[src/rtl/uc_pkg.sv]
// Shared opcode constants, FSM state type and control bundle for the uc_seq control unit.
// Latency: n/a (types and constants only).
// Backpressure: n/a.
package uc_pkg;

    localparam logic [5:0] OP_J    = 6'b110000;
    localparam logic [5:0] OP_JZ   = 6'b110001;
    localparam logic [5:0] OP_JNZ  = 6'b110010;
    localparam logic [5:0] OP_JN   = 6'b110011;
    localparam logic [5:0] OP_CALL = 6'b110100;
    localparam logic [5:0] OP_RET  = 6'b110101;
    localparam logic [5:0] OP_SKZ  = 6'b110110;
    localparam logic [5:0] OP_SKNZ = 6'b110111;
    localparam logic [5:0] OP_IN   = 6'b111000;
    localparam logic [5:0] OP_OUT  = 6'b111001;

    typedef enum logic [1:0] {
        RUN     = 2'd0,
        SKIP    = 2'd1,
        IO_WAIT = 2'd2
    } state_t;

    // Datapath strobes plus the instruction-class tags the sequencer needs
    typedef struct packed {
        logic       s_inc;
        logic       s_inm;
        logic       s_in;
        logic       we3;
        logic       wez;
        logic       wen;
        logic       wesp;
        logic       push;
        logic       pop;
        logic       io_rd;
        logic       io_wr;
        logic       alu_vld;
        logic [2:0] op_alu;
        logic       is_call;
        logic       is_ret;
        logic       is_skip;
        logic       is_in;
        logic       is_out;
    } ctrl_t;

    // Bundle for an instruction that does nothing but advance the PC
    function automatic ctrl_t ctrl_nop();
        ctrl_t c;
        c       = '0;
        c.s_inc = 1'b1;
        return c;
    endfunction

endpackage

[src/rtl/uc_decode.sv]
// Combinational opcode/flag decoder producing the raw control bundle for a RUN-state instruction.
// Latency: 0 cycles, purely combinational.
// Backpressure: none; stall, skip and stack-guard overrides are applied by the parent.
module uc_decode
    import uc_pkg::*;
(
    input  logic [5:0] opcode,
    input  logic       s_z,
    input  logic       s_n,
    output ctrl_t      ctrl
);

    // Decode assumes I/O completes this cycle and the stack has room; parent overrides
    always_comb begin
        ctrl = ctrl_nop();
        if (!opcode[5]) begin
            ctrl.alu_vld = 1'b1;
            ctrl.op_alu  = opcode[4:2];
            ctrl.we3     = 1'b1;
            ctrl.wez     = 1'b1;
            ctrl.wen     = 1'b1;
        end else if (!opcode[4]) begin
            ctrl.s_inm = 1'b1;
            ctrl.we3   = 1'b1;
        end else begin
            case (opcode)
                OP_J:    ctrl.s_inc = 1'b0;
                OP_JZ:   ctrl.s_inc = ~s_z;
                OP_JNZ:  ctrl.s_inc = s_z;
                OP_JN:   ctrl.s_inc = ~s_n;
                OP_CALL: begin
                    ctrl.is_call = 1'b1;
                    ctrl.s_inc   = 1'b0;
                    ctrl.push    = 1'b1;
                    ctrl.wesp    = 1'b1;
                end
                OP_RET: begin
                    ctrl.is_ret = 1'b1;
                    ctrl.s_inc  = 1'b0;
                    ctrl.pop    = 1'b1;
                    ctrl.wesp   = 1'b1;
                end
                OP_SKZ:  ctrl.is_skip = s_z;
                OP_SKNZ: ctrl.is_skip = ~s_z;
                OP_IN: begin
                    ctrl.is_in = 1'b1;
                    ctrl.io_rd = 1'b1;
                    ctrl.s_in  = 1'b1;
                    ctrl.we3   = 1'b1;
                end
                OP_OUT: begin
                    ctrl.is_out = 1'b1;
                    ctrl.io_wr  = 1'b1;
                end
                default: ;
            endcase
        end
    end

endmodule

[src/rtl/uc_seq.sv]
// Sequenced control unit: opcode decode plus skip counter, stalling I/O handshake and call-depth guard.
// Latency: outputs combinational from state/opcode/flags; state and counters update on the next edge.
// Backpressure: io_ready low stalls the PC (pc_en=0) until ready or the optional timeout aborts.
module uc_seq
    import uc_pkg::*;
#(
    parameter int SKIP_LEN    = 1,
    parameter int STACK_DEPTH = 8,
    parameter int IO_TIMEOUT  = 255
) (
    input  logic       clk,
    input  logic       reset,
    input  logic [5:0] opcode,
    input  logic       s_z,
    input  logic       s_n,
    input  logic       io_ready,
    output logic       s_inc,
    output logic       s_inm,
    output logic       s_in,
    output logic       we3,
    output logic       wez,
    output logic       wen,
    output logic       wesp,
    output logic       push,
    output logic       pop,
    output logic       pc_en,
    output logic       io_rd,
    output logic       io_wr,
    output logic [2:0] op_alu,
    output logic       skipping,
    output logic       stk_ovf,
    output logic       stk_unf,
    output logic       io_timeout
);

    localparam int SKIP_W = (SKIP_LEN < 2)    ? 1 : $clog2(SKIP_LEN + 1);
    localparam int SP_W   = (STACK_DEPTH < 2) ? 1 : $clog2(STACK_DEPTH + 1);
    localparam int IO_W   = $clog2(IO_TIMEOUT + 2);

    localparam logic [SKIP_W-1:0] SKIP_INIT = SKIP_W'(SKIP_LEN);
    localparam logic [SP_W-1:0]   SP_MAX    = SP_W'(STACK_DEPTH);
    localparam logic [IO_W-1:0]   IO_LIM    = IO_W'(IO_TIMEOUT);

    state_t            state;
    logic [SKIP_W-1:0] skip_cnt;
    logic [SP_W-1:0]   sp_cnt;
    logic [IO_W-1:0]   io_cnt;
    logic              io_is_in;
    logic [2:0]        op_alu_q;
    logic              stk_ovf_q;
    logic              stk_unf_q;
    logic              io_timeout_q;

    ctrl_t dec;
    ctrl_t oc;
    logic  pc_en_c;
    logic  skip_c;
    logic  io_stall;
    logic  io_abort;

    uc_decode u_decode (
        .opcode (opcode),
        .s_z    (s_z),
        .s_n    (s_n),
        .ctrl   (dec)
    );

    // Apply state-dependent suppression on top of the raw decode
    always_comb begin
        oc       = ctrl_nop();
        pc_en_c  = 1'b1;
        skip_c   = 1'b0;
        io_stall = 1'b0;
        io_abort = 1'b0;
        if (reset) begin
            oc      = '0;
            pc_en_c = 1'b0;
        end else begin
            case (state)
                RUN: begin
                    oc = dec;
                    // Full stack: the call degrades to a NOP, is_call kept so the flag gets set
                    if (dec.is_call && (sp_cnt == SP_MAX)) begin
                        oc.push  = 1'b0;
                        oc.wesp  = 1'b0;
                        oc.s_inc = 1'b1;
                    end
                    if (dec.is_ret && (sp_cnt == '0)) begin
                        oc.pop   = 1'b0;
                        oc.wesp  = 1'b0;
                        oc.s_inc = 1'b1;
                    end
                    // Peripheral not ready: keep the request up, hold the PC, no write-back
                    if ((dec.is_in || dec.is_out) && !io_ready) begin
                        oc.we3   = 1'b0;
                        oc.s_in  = 1'b0;
                        pc_en_c  = 1'b0;
                        io_stall = 1'b1;
                    end
                end
                SKIP: skip_c = 1'b1;
                IO_WAIT: begin
                    oc.io_rd = io_is_in;
                    oc.io_wr = ~io_is_in;
                    pc_en_c  = 1'b0;
                    if (io_ready) begin
                        pc_en_c = 1'b1;
                        oc.s_in = io_is_in;
                        oc.we3  = io_is_in;
                    end else if ((IO_TIMEOUT > 0) && (io_cnt == IO_LIM)) begin
                        // Abort cycle drops the request and lets the PC move on
                        oc.io_rd = 1'b0;
                        oc.io_wr = 1'b0;
                        pc_en_c  = 1'b1;
                        io_abort = 1'b1;
                    end
                end
                default: ;
            endcase
        end
    end

    // FSM, skip/call-depth/I-O counters and sticky error flags
    always_ff @(posedge clk) begin
        if (reset) begin
            state        <= RUN;
            skip_cnt     <= '0;
            sp_cnt       <= '0;
            io_cnt       <= '0;
            io_is_in     <= 1'b0;
            op_alu_q     <= 3'd0;
            stk_ovf_q    <= 1'b0;
            stk_unf_q    <= 1'b0;
            io_timeout_q <= 1'b0;
        end else begin
            if (oc.alu_vld) op_alu_q <= oc.op_alu;
            if (oc.is_call) begin
                if (oc.push) sp_cnt    <= sp_cnt + SP_W'(1);
                else         stk_ovf_q <= 1'b1;
            end
            if (oc.is_ret) begin
                if (oc.pop) sp_cnt    <= sp_cnt - SP_W'(1);
                else        stk_unf_q <= 1'b1;
            end
            case (state)
                RUN: begin
                    if (oc.is_skip && (SKIP_LEN > 0)) begin
                        state    <= SKIP;
                        skip_cnt <= SKIP_INIT;
                    end else if (io_stall) begin
                        state    <= IO_WAIT;
                        io_cnt   <= IO_W'(1);
                        io_is_in <= oc.is_in;
                    end
                end
                SKIP: begin
                    skip_cnt <= skip_cnt - SKIP_W'(1);
                    if (skip_cnt == SKIP_W'(1)) state <= RUN;
                end
                IO_WAIT: begin
                    if (io_ready) begin
                        state <= RUN;
                    end else if (io_abort) begin
                        io_timeout_q <= 1'b1;
                        state        <= RUN;
                    end else begin
                        io_cnt <= io_cnt + IO_W'(1);
                    end
                end
                default: state <= RUN;
            endcase
        end
    end

    assign s_inc      = oc.s_inc;
    assign s_inm      = oc.s_inm;
    assign s_in       = oc.s_in;
    assign we3        = oc.we3;
    assign wez        = oc.wez;
    assign wen        = oc.wen;
    assign wesp       = oc.wesp;
    assign push       = oc.push;
    assign pop        = oc.pop;
    assign io_rd      = oc.io_rd;
    assign io_wr      = oc.io_wr;
    assign pc_en      = pc_en_c;
    assign skipping   = skip_c;
    assign op_alu     = oc.alu_vld ? oc.op_alu : (reset ? 3'd0 : op_alu_q);
    assign stk_ovf    = stk_ovf_q    & ~reset;
    assign stk_unf    = stk_unf_q    & ~reset;
    assign io_timeout = io_timeout_q & ~reset;

endmodule
[config.mk]
export PLATFORM = asap7
export DESIGN_NAME = uc_seq
export DESIGN_NICKNAME = d
export VERILOG_FILES = /design/src/rtl/uc_pkg.sv /design/src/rtl/uc_decode.sv /design/src/rtl/uc_seq.sv
export SDC_FILE = /design/constraint.sdc
export NUM_CORES = 1
export LEC_CHECK = 0
export ABC_AREA = 1
export BUFFER_PORTS_ARGS = -buffer_cell BUFx2_ASAP7_75t_R
export CAP_MARGIN = 20
export CORE_ASPECT_RATIO = 1.1
export CORE_UTILIZATION = 35
export CORNER = TC
export CTS_BUF_LIST = BUFx16f_ASAP7_75t_R
export DETAILED_ROUTE_END_ITERATION = 10
export PLACE_DENSITY_LB_ADDON = 0.12
export SYNTH_ARGS = -nofsm -noshare
export SYNTH_HDL_FRONTEND = slang
export SYNTH_HIERARCHICAL = 1
export SYNTH_MINIMUM_KEEP_SIZE = 0
export SYNTH_SLANG_ARGS = --single-unit
[constraint.sdc]
# times in ps, capacitances in fF
create_clock -name clk -period 434 [get_ports clk]
set_clock_uncertainty 15 [all_clocks]
set_input_delay 86.8 -clock clk [delete_from_list [all_inputs] [get_ports clk]]
set_output_delay 86.8 -clock clk [all_outputs]
set_load 5 [all_outputs]
==> impl_results.md <==
- Status: completed
- CTS tree: done
- DR WL M4: around 23 um
- Worst hold slack: 52.88 ps
- Number of buffers created by CTS: 3
- CTS sink cnt: 23
- Kind of critical path: reg -> out
- Fin nets: approximately 300
- Syn Area/Cell: roughly 0.12 um^2
- Layout cell share with drive strength beyond 1: 0.3768
- Sw Ratio: 0.2551
- Max Root-Sink Buffers: 2
- DR DRC count: 0
- Routed M2 length: between 200 and 250 um
- Yosys warning count: 33
- Synthesized instance count: 260
- Share of total power in the clock network: 0.445
- Synth area leader: DFFHQNx1
- Combinational Power Share: 0.158
- CP arrival: between 300 and 400 ps
- Cells along the critical path: NAND2x2 -> NOR2x2 -> AND2x2 -> INVx2 -> NAND2x1 -> OA211x2 -> BUFx2
- P_int: about 0.00012 W
- Clock Tree Root: BUFx16f
- Final hold vios: 0
- Die Width: 10.91 um
- Max Freq: roughly 2400 MHz
- Synth cell types: 31
- PwrDens: between 4000 and 5000 nW/um^2
- CP max FO: 10
- RD Place Congestion: 0.5344
- Synth top area share: 0.2197
- Fill cell count: between 400 and 500
- Unrepaired setup endpoints after global routing: false
- Setup-failing EPs final: 0
- Slew HR: 0.7130
- Critical path endpoint category: output port
- Inserted Diodes: 0
- Synthesized net count: between 200 and 300
- Largest net degree at the start of global routing: 20
- Worst Hold Class: reg -> reg
- Max Slew Vio Count: 0
- Vias per inst: ~5.5
- Maxcap violations: 0
- Area Overhead vs Synth: 13.70%
- Final worst setup slack: around 14 ps
- Largest cells by area after synthesis: DFFHQNx1, NOR2x1, NAND2x1
- Starting Density: 0.3648
- DR top layer: M5
- Number of hold buffers added after cts: 0
- Setup WS pre-CTS: 20.24 ps
- CP top delay family: simple AND/OR/NAND/NOR gates
- Async set or reset register ratio after synthesis: 0
- Worst EP required: 332 ps
- DPL Wire Length: between 400 and 500 um
- Final period util: 0.9672
- Port bufs: 29
- Clock transition at path regs: between 10 and 15 ps
- Startpoint class of the critical path: flop
- Cell Area, Synth: 30.53 um^2
- Core area: approximately 84 um^2
- Most used DFF post-synth: DFFHQNx1
- Die ar.: 128.6 um^2
- # resized after CTS: 0
- Vias: between 1500 and 2000
- Final wirelength: ~510 um
- Yosys reg bits: 23
- Avg WL per Cell: 1.427 um
- Site row count: 35
- Worst VDD drop: 1715 uV
- IO Pins: 30
- Post CTS Setup Buffer Count: 0
- Slowest-stage cell, CP: DFFHQNx1
- Antenna Nets Post-Route: 0
- H-tree depth: 1
- Clock insertion delay at the later pin of the skew report: approximately 37 ps
- GRT Total Usage: 0.05180
- Drt first pass iters: 3
- Worst path max stage delay: between 70 and 80 ps
- Switch Pwr: between 0.00004 and 0.00005 W
- Period minus WS final: between 400 and 500 ps
- Global-route wire length before repair: around 860 um
- Leak: roughly 32 nW
- Number of DRC markers in iteration 0: 34
- M3 WL post-DR: between 200 and 250 um
- Final instance area: about 35 um^2
- CP bufs+invs: 2
- Placed cell area: approximately 34 um^2
- Die H: approximately 12 um
- Final setup TNS: 0 ps
- Worst Max-Slew Pin Slew: around 92 ps
- Share of the yosys chip area belonging to registers: 0.2197
- Number of global-route vias before repair: slightly below 2000
- Seq pwr share: 0.397
- Total gr overflow: 0
[cells by family (layout without fill, tap and decap cells)]
logic type,count (synthesis),in the layout,share of synthesized area
xor gates and xnor gates,3,3,0.01576
buffers and inverters,49,73,0.1060
AOI/OAI and AO/OA,52,52,0.1891
DFF,23,23,0.2197
and+or+nand+nor,133,133,0.4694
[power by group through the flow]
stage / registers [W] / clock network, W / logic (W)
2_1_floorplan: 0.0000667 / 0 / 0.0000211
3_3_place_gp: 0.0000667 / 0 / 0.0000261
3_5_place_dp: 0.0000667 / 0 / 0.0000261
4_1_cts: 0.0000651 / 0.0000751 / 0.0000261
5_1_grt: 0.0000651 / 0.0000771 / 0.0000273
6_report: 0.0000652 / 0.0000731 / 0.0000259
[cell usage in the layout (no fill, tap or decap), drive strengths merged]
master  count
NOR2       49
NAND2      39
BUF        38
INV        35
DFFHQN     23
AOI21      20
AND2       17
NAND3       9
OAI21       8
OA21        8
OA211       7
AO21        7
AND3        7
NOR3        5
OR3         4
AND4        3
XOR2        3
AO22        2
[final cells by class]
cell class | count | area (um^2) | area share
well taps | 70 | 2.041 | 0.05880
multi-input cells | 188 | 20.59 | 0.5930
repair buffers | 35 | 2.639 | 0.07602
clock inverters | 1 | 0.04374 | 0.001260
inverters | 34 | 1.735 | 0.04998
clock buffers | 3 | 0.9623 | 0.02772
flip-flops and latches | 23 | 6.707 | 0.1932
[flip-flops by register name, indices dropped and copies added (netlist names)]
register	count
skip_cnt	1
stk_ovf_q	1
stk_unf_q	1
io_is_in	1
state	2
op_alu_q	3
io_timeout_q	1
io_cnt	9
sp_cnt	4
[stage by stage]
step	std cells	total power (W)	utilization
after floorplan	260	0.00008781	-
after global placement	350	0.00009283	0.4028
after detailed placement	350	0.00009282	0.4028
after CTS	354	0.0001664	0.4148
after global routing	354	0.0001695	0.4148
final	354	0.0001641	0.4148
[cell usage after synthesis, drive strengths merged (4+ instances only)]
cell / number
NOR3: 5
OA211: 7
NOR2: 49
AND3: 7
NAND3: 9
BUF: 15
OA21: 8
OAI21: 8
AOI21: 20
AO21: 7
DFFHQN: 23
AND2: 17
NAND2: 39
INV: 34
OR3: 4
[layer usage]
| metal | vias to the layer above | GRT usage |
|---|---|---|
| M6 | 0 | 0 |
| M3 | 43 | 0.1009 |
| M5 | 0 | 0.01711 |
| M2 | 1017 | 0.1171 |
| M4 | 19 | 0.01689 |
| M7 | - | 0 |
| M1 | 867 | - |
[path summary, 6_finish.rpt]
path | start | end | slack (ps) | cells after the start
worst max-delay path | state[0] | op_alu[0] | 14 | 7
worst max register to register | state[0] | io_cnt[7] | 141 | 8
worst min register to register | io_cnt[8] | io_cnt[8] | 53 | 1
worst min-delay path | io_cnt[8] | io_cnt[8] | 53 | 1
Power figures use the tool's default switching activity.
